$ cat src/rtl/srl_seq_shifter_if.sv
// Start/done handshake bundle for the multi-cycle right shifter.
// The master issues requests and reads results; the slave is the shifter.
interface srl_seq_shifter_if #(
  parameter int unsigned WIDTH = 16,
  parameter int unsigned SHW   = 5
);
  logic             start;
  logic             arith;
  logic [WIDTH-1:0] A;
  logic [SHW-1:0]   shamt;
  logic             busy;
  logic             done;
  logic [WIDTH-1:0] dalja;
  logic             shout;

  modport master (
    output start, arith, A, shamt,
    input  busy, done, dalja, shout
  );

  modport slave (
    input  start, arith, A, shamt,
    output busy, done, dalja, shout
  );
endinterface

$ cat src/rtl/srl_seq_shifter.sv
// Multi-cycle logical/arithmetic right shifter, one bit position per clock.
// Result and last shifted-out bit are held until the next accepted start.
module srl_seq_shifter #(
  parameter int unsigned WIDTH = 16,
  parameter int unsigned SHW   = 5
) (
  input logic            clk,
  input logic            rst_n,
  srl_seq_shifter_if.slave bus
);

  localparam int unsigned CW = $clog2(WIDTH + 1);

  typedef enum logic [1:0] {StIdle, StShift, StDone} state_e;

  state_e           r_state;
  state_e           w_state_d;
  logic [WIDTH-1:0] r_work;
  logic             r_fill;
  logic [CW-1:0]    r_count;
  logic             r_shout;
  logic [31:0]      w_shamt_ext;
  logic [CW-1:0]    w_n;

  // Clamp the shift amount so latency never exceeds WIDTH + 1 cycles.
  always_comb begin
    w_shamt_ext = {{(32 - SHW){1'b0}}, bus.shamt};
    w_n         = (w_shamt_ext >= WIDTH) ? CW'(WIDTH) : CW'(w_shamt_ext);
  end

  always_ff @(posedge clk or negedge rst_n) begin
    if (!rst_n) begin
      r_state <= StIdle;
    end else begin
      r_state <= w_state_d;
    end
  end

  always_comb begin
    w_state_d = r_state;
    unique case (r_state)
      StIdle: begin
        if (bus.start) begin
          w_state_d = (w_n == '0) ? StDone : StShift;
        end
      end
      StShift: begin
        if (r_count == CW'(1)) begin
          w_state_d = StDone;
        end
      end
      StDone:  w_state_d = StIdle;
      default: w_state_d = StIdle;
    endcase
  end

  always_ff @(posedge clk or negedge rst_n) begin
    if (!rst_n) begin
      r_work  <= '0;
      r_fill  <= 1'b0;
      r_count <= '0;
      r_shout <= 1'b0;
    end else begin
      if (r_state == StIdle && bus.start) begin
        r_work  <= bus.A;
        r_fill  <= bus.arith & bus.A[WIDTH-1];
        r_count <= w_n;
        r_shout <= 1'b0;
      end else if (r_state == StShift) begin
        r_shout <= r_work[0];
        r_work  <= {r_fill, r_work[WIDTH-1:1]};
        r_count <= r_count - CW'(1);
      end
    end
  end

  // dalja tracks the working register, so intermediate values show during shifting.
  always_comb begin
    bus.busy  = (r_state == StShift);
    bus.done  = (r_state == StDone);
    bus.dalja = r_work;
    bus.shout = r_shout;
  end

endmodule

$ cat src/flat_wrapper.sv
// flat-port wrapper written by rule: the top's interface ports become plain ports
module srl_seq_shifter_flat 
#(
  parameter int unsigned WIDTH = 16,
  parameter int unsigned SHW   = 5
)
  (clk, rst_n, bus_start, bus_arith, bus_A, bus_shamt, bus_busy, bus_done, bus_dalja, bus_shout);
  srl_seq_shifter_if #(.WIDTH(WIDTH), .SHW(SHW)) bus_i ();
  input logic clk;
  input logic rst_n;
  input wire logic [$bits(bus_i.start)-1:0] bus_start;
  input wire logic [$bits(bus_i.arith)-1:0] bus_arith;
  input wire logic [$bits(bus_i.A)-1:0] bus_A;
  input wire logic [$bits(bus_i.shamt)-1:0] bus_shamt;
  output wire logic [$bits(bus_i.busy)-1:0] bus_busy;
  output wire logic [$bits(bus_i.done)-1:0] bus_done;
  output wire logic [$bits(bus_i.dalja)-1:0] bus_dalja;
  output wire logic [$bits(bus_i.shout)-1:0] bus_shout;
  assign bus_i.start = bus_start;
  assign bus_i.arith = bus_arith;
  assign bus_i.A = bus_A;
  assign bus_i.shamt = bus_shamt;
  assign bus_busy = bus_i.busy;
  assign bus_done = bus_i.done;
  assign bus_dalja = bus_i.dalja;
  assign bus_shout = bus_i.shout;
  srl_seq_shifter #(.WIDTH(WIDTH), .SHW(SHW)) u_core (.clk(clk), .rst_n(rst_n), .bus(bus_i));
endmodule
$ cat config.mk
export PLATFORM = asap7
export DESIGN_NAME = srl_seq_shifter_flat
export DESIGN_NICKNAME = d
export VERILOG_FILES = /design/src/rtl/srl_seq_shifter_if.sv /design/src/rtl/srl_seq_shifter.sv /design/src/flat_wrapper.sv
export SDC_FILE = /design/constraint.sdc
export NUM_CORES = 1
export LEC_CHECK = 0
export ABC_AREA = 1
export BUFFER_PORTS_ARGS = -buffer_cell BUFx4_ASAP7_75t_R
export CORE_MARGIN = 2
export CORE_UTILIZATION = 54
export CORNER = BC
export CTS_CLUSTER_SIZE = 40
export DETAILED_ROUTE_END_ITERATION = 7
export HOLD_SLACK_MARGIN = 10.0
export PLACE_DENSITY = 0.9
export SLEW_MARGIN = 30
export SYNTH_ARGS = -nofsm -noshare
export SYNTH_HDL_FRONTEND = slang
export SYNTH_SLANG_ARGS = --single-unit
$ cat constraint.sdc
# times in ps, capacitances in fF
create_clock -name clk -period 150 [get_ports clk]
set_clock_uncertainty 5 [all_clocks]
set_input_delay 22.5 -clock clk [delete_from_list [all_inputs] [get_ports clk]]
set_output_delay 22.5 -clock clk [all_outputs]
set_load 1 [all_outputs]
==> results of run 1 <==
## report_power, final
group          internal [mW]  switching [mW]
sequential             0.425          0.0969
combinational          0.812           0.780
clock                 0.0729          0.0810
total                   1.31           0.958
## cells by family (layout without fill, tap and decap cells)
logic type | Yosys count | in the layout
compound gates | 49 | 49
simple gates | 44 | 44
buf+inv | 31 | 164
flops | 25 | 25
other cells | 1 | 25
## final cells by class
class	count	area [um^2]
well taps	46	1.34
inverters	24	1.18
repair buffers	136	12.7
tie cells	25	1.09
fillers	93	2.20
multi-input cells	93	10.8
clock buffers	4	0.452
flip-flops and latches	25	9.48
## final timing paths
kind,startpoint,endpoint,slack [ps],cells after the start
max in group asynchronous,rst_n,u_core.r_count[0],105,3
min in group asynchronous,rst_n,u_core.bus.dalja[3],12,3
setup / recovery,u_core.r_state[1],bus_busy,-24,4
setup reg to reg,u_core.r_state[1],u_core.r_count[2],-24,7
hold / removal,bus_shamt[1],u_core.r_count[1],11,4
hold reg to reg,u_core.bus.shout,u_core.bus.shout,45,2
## per-layer routing
| metal | GRT usage | vias to the layer above | wire length, um |
|---|---|---|---|
| M1 | - | 777 | - |
| M4 | 0.0205 | 35 | 98 |
| M5 | 0.0249 | 0 | 48 |
| M7 | 0 | - | 0 |
| M3 | 0.159 | 221 | 416 |
| M6 | 0 | 0 | 0 |
| M2 | 0.134 | 1156 | 214 |
## placed cells by master (no fill, tap or decap), drive strengths merged
master	count
AOI22	9
AO21	6
AND2	3
AND3	6
NOR3	2
BUF	140
NOR2	13
OR2	1
NAND2	16
NAND3	2
AOI21	12
INV	24
DFFASRHQN	25
AO22	1
TIEHI	25
AOI211	1
AND4	1
OAI21	20
## stage by stage
stage	total power [mW]	hold WS, ps
6_report	2.27	11.0
3_3_place_gp	1.66	26.3
3_5_place_dp	1.68	26.3
2_1_floorplan	1.35	0.597
5_1_grt	2.33	8.92
4_1_cts	1.99	10.0
## worst max-delay path, stage by stage (launching register included)
cell         delay, ps
DFFASRHQNx1         54
BUFx3               22
INVx5                7
NOR2x2               9
BUFx4f              14
## registers in the layout (all words and copies together) (netlist names)
signal / cells
u_core.r_count: 5
u_core.bus.dalja: 16
u_core.bus.shout: 1
u_core.r_fill: 1
u_core.r_state: 2
## what timing repair did
action | in CTS | in global routing
resized for setup | 7 | 17
cloned | 0 | 1
hold buffers | 41 | 0
pin swaps | 1 | 2
setup buffers | 12 | 23
hold endpoints to repair | 45 | 0
endpoints found under the setup margin | 19 | 41
==> results.yml, run 1 <==
placement:
  place_ws_ps: -2.22
  port-buffer-count: 43
  dpl.hpwl_um: 400
  post-place-cells: 272
  dpl_cell_area_um2: 29.5
  place.gp.congestion: 0.522
synth:
  synth_most_common_cell: "DFFASRHQNx1"
  seq_area_frac_synth: 0.428
  synth.area.top_cells: "DFFASRHQNx1 (43%), OAI21x1 (11%), AOI21x1 (6.3%)"
  yosysWarnings: 1
  netlist_top_cells_count: "DFFASRHQNx1 (25), INVx1 (22), OAI21x1 (20)"
  synth_comb_area_leader: "compound AO/OA/AOI/OAI gates"
  yosysTopAreaCell: "DFFASRHQNx1"
  synthSimpleGateAreaFrac: 0.207
  synthAdderAreaFrac: 0
  synth_ff_type: "DFFASRHQNx1"
  ys_ff_latch: 25
  synth_cell_types: 27
  async_reset_ff_frac: 1.00
  syn_inst: 150
  synth_area_um2: 22.2
  synth_xor_area_frac: 0
  synth_top_area_share: 0.428
  synth_compound_area_frac: 0.266
  synth.avg_cell_area_um2: 0.148
floorplanning:
  start_util: 0.565
  core_um2: 39.2
  ios: 44
  dieWidth_um: 10.4
  die_y_um: 10.4
  num_rows: 23
  die_area_um2: 108
outcome:
  status: "finished, violations left"
  failed_checks: "negative setup slack"
layout:
  final_layout_size_suffix_gt1_frac: 0.528
  stdcell_count: 353
  fin_util: 0.944
  n_antenna_cell: 0
  final_cell_area_um2: 37.0
  nets: 333
  area_delta_synth_final_pct: 67.1
worst_setup_path:
  critical_path_class: "flip-flop to output port"
  cp.arrival_ps: 146
  end_kind: "output port"
  cp.required_ps: 123
  startpoint_type: "flip-flop"
  path_max_fanout: 3
routing:
  vias_per_cell: 6.20
  drt-pass1-iter-count: 4
  initialDrtViolationCount: 36
  wire_per_inst_um: 2.20
  num_vias: 2189
  routed_wl_um: 777
  drcViolationCount: 0
  ant_nets: 0
sta:
  final.min_clock_period_ps: 174
  finalSetupViolCount: 27
  worstMarginPinSlew_ps: 86.8
  max_freq_ghz: 5.75
  rsz0062_at_grt: "yes"
  fin_crit_sh: 1.16
  tns_ps: -466
  max_slew_margin: 0.729
  setup_ws_ps: -23.9
  slew_violations: 0
  final_hold_viol_count: 0
global_routing:
  grt_pass1_wl_um: 986
  grt_use_total: 0.0702
  grt_max_degree: 26
  grt_pass1_vias: 1907
  grt_overflow: 0
clocking:
  cts_max_level: 1
  cts_root_buffer: "BUFx2"
  cts_tree: "done"
  cts.clk_slew.worst_paths_ps: 34
  clock-sinks: 25
  cts_buffers: 3
  clk_path_buf_depth: 2
  clock_latency_ps: 39
pwr:
  ir_drop_mv: 24.3
  leakage_nw: 20.4
  powerDensity_nw_per_um2: 61300
flow_run:
  drv_cap: 0
hold_path:
  hp-class: "primary input to flip-flop"
(Power assumes the default switching activity.)
==> inputs of run 2 (changes only) <==
--- a/config.mk
+++ b/config.mk
@@ -14,6 +14,7 @@
 export DETAILED_ROUTE_END_ITERATION = 7
 export HOLD_SLACK_MARGIN = 10.0
 export PLACE_DENSITY = 0.9
+export SKIP_LAST_GASP = 1
 export SLEW_MARGIN = 30
 export SYNTH_ARGS = -nofsm -noshare
 export SYNTH_HDL_FRONTEND = slang
==> constraint.sdc (replaced) <==
# times in ps, capacitances in fF
create_clock -name clk -period 170 [get_ports clk]
set_clock_uncertainty 5 [all_clocks]
set_input_delay 25.5 -clock clk [delete_from_list [all_inputs] [get_ports clk]]
set_output_delay 25.5 -clock clk [all_outputs]
set_load 1 [all_outputs]
==> results.yml, run 2 (same netlist as run 1, synthesis figures left out) <==
clocking:
  cts_max_level: 1
  cts_buffers: 3
  clock_latency_ps: 39
  clock-sinks: 25
  clk_path_buf_depth: 2
  cts_root_buffer: "BUFx2"
  cts_tree: "done"
  cts.clk_slew.worst_paths_ps: 35
routing:
  routed_wl_um: 588
  wl_m3_um: 326
  ant_nets: 0
  wl_m2_um: 175
  num_vias: 1821
  wire_per_inst_um: 1.87
  initialDrtViolationCount: 26
  drcViolationCount: 0
  route.m4.wl_um: 57
  vias_per_cell: 5.78
  drt-pass1-iter-count: 3
worst_setup_path:
  startpoint_type: "flip-flop"
  path_max_fanout: 12
  critical_path_class: "flip-flop to flip-flop"
  cp.required_ps: 189
  cp.arrival_ps: 195
  cp_cell_sequence: "BUFx3 > INVx5 > NOR2x2 > BUFx4f > NAND2x1 > AO21x1 > NAND2x1"
  end_kind: "flip-flop"
  crit_top_cell: "NAND2x1"
  critical-path-max-stage-delay_ps: 52
  critPathSlowestCell: "DFFASRHQNx1"
floorplanning:
  dieWidth_um: 10.4
  core_um2: 39.2
  ios: 44
  num_rows: 23
  die_area_um2: 108
  start_util: 0.565
  die_y_um: 10.4
layout:
  seqCellArea_um2: 9.48
  final_cell_area_um2: 33.1
  final_cell_mix: "BUFx4 (41), BUFx2 (40), DFFASRHQNx1 (25), TIEHIx1 (25), INVx1 (21)"
  nets: 295
  final_layout_size_suffix_gt1_frac: 0.439
  fin_util: 0.844
  n_antenna_cell: 0
  multi_input_area_um2: 10.6
  stdcell_count: 315
  final_common_cell: "BUFx4"
  nFillCells: 148
  largest_reg_flops: 16
  area_delta_synth_final_pct: 49.3
sta:
  max_slew_margin: 0.725
  rsz0062_at_grt: "yes"
  finalSetupViolCount: 7
  max_freq_ghz: 5.68
  setup_ws_ps: -5.98
  worstMarginPinSlew_ps: 87.9
  final.min_clock_period_ps: 176
  fin_crit_sh: 1.04
  final_hold_viol_count: 0
  slew_violations: 0
outcome:
  status: "finished, violations left"
  failed_checks: "negative setup slack"
placement:
  place.gp.congestion: 0.516
  dpl.hpwl_um: 393
  post-place-cells: 266
  dpl_cell_area_um2: 28.8
  port-buffer-count: 43
global_routing:
  grt_pass1_wl_um: 900
  grt_overflow: 0
  grt_max_degree: 26
  grt_pass1_vias: 1811
  grt_use_total: 0.0632
flow_run:
  drv_cap: 0
pwr:
  leakage_nw: 16.8
  powerDensity_nw_per_um2: 50100
  ir_drop_mv: 17.9
hold_path:
  hp-class: "primary input to flip-flop"
[run 2: timing repair]
action / CTS / global route
setup buffers: 5 / 2
cloned: 0 / 2
setup endpoints to repair: 2 / 10
pin swaps: 0 / 1
hold endpoints to repair: 44 / 3
hold buffers: 33 / 3
gates resized for setup: 0 / 15
[run 2: path summary, 6_finish.rpt]
path                                           start                    to  slack, ps  cells after the start
worst max register to register     u_core.r_state[1]     u_core.r_count[2]         -6                      7
max in group asynchronous                      rst_n  u_core.bus.dalja[15]        120                      3
min in group asynchronous                      rst_n   u_core.bus.dalja[6]         14                      3
worst min-delay path                        bus_A[2]   u_core.bus.dalja[2]         10                      4
worst max-delay path               u_core.r_state[1]     u_core.r_count[2]         -6                      7
worst min register to register  u_core.bus.dalja[14]  u_core.bus.dalja[14]         34                      1
[run 2: critical path: cells and delay by family (launching register included)]
kind,cells,cell delay [ps]
buffers and inverters,3,45
and+or+nand+nor,3,33
AOI/OAI and AO/OA,1,21
DFF,1,52
[run 2: cell type report]
class | count | share of cell area
sequential | 25 | 0.286
multi-input combinational | 93 | 0.322
clock buffer | 4 | 0.0137
inverter | 24 | 0.0344
tap | 46 | 0.0405
tie | 25 | 0.0330
timing repair buffer | 98 | 0.270
[run 2: power breakdown]
part	total (mW)	switching, mW	internal (mW)
sequential	0.470	0.0950	0.375
combinational	1.05	0.558	0.492
clock	0.137	0.0724	0.0643
[run 2: metrics by stage]
| step | setup slack, ps | TNS, ps | hold WS (ps) | total power, mW |
|---|---|---|---|---|
| final | -5.98 | -21.4 | 10.2 | 1.66 |
| after global routing | -6.85 | -35.5 | 9.68 | 1.71 |
| after floorplan | 25.9 | 0 | 3.60 | 1.19 |
| after detailed placement | 18.4 | 0 | 29.3 | 1.42 |
| after global placement | 19.8 | 0 | 29.1 | 1.40 |
| after CTS | -2.48 | -4.89 | 10.0 | 1.60 |
[run 2: per-layer routing]
layer  track usage  part of all wire
M6               0                 0
M2           0.119              0.30
M3           0.142              0.55
M4          0.0191             0.097
M7               0                 0
M5          0.0245             0.048
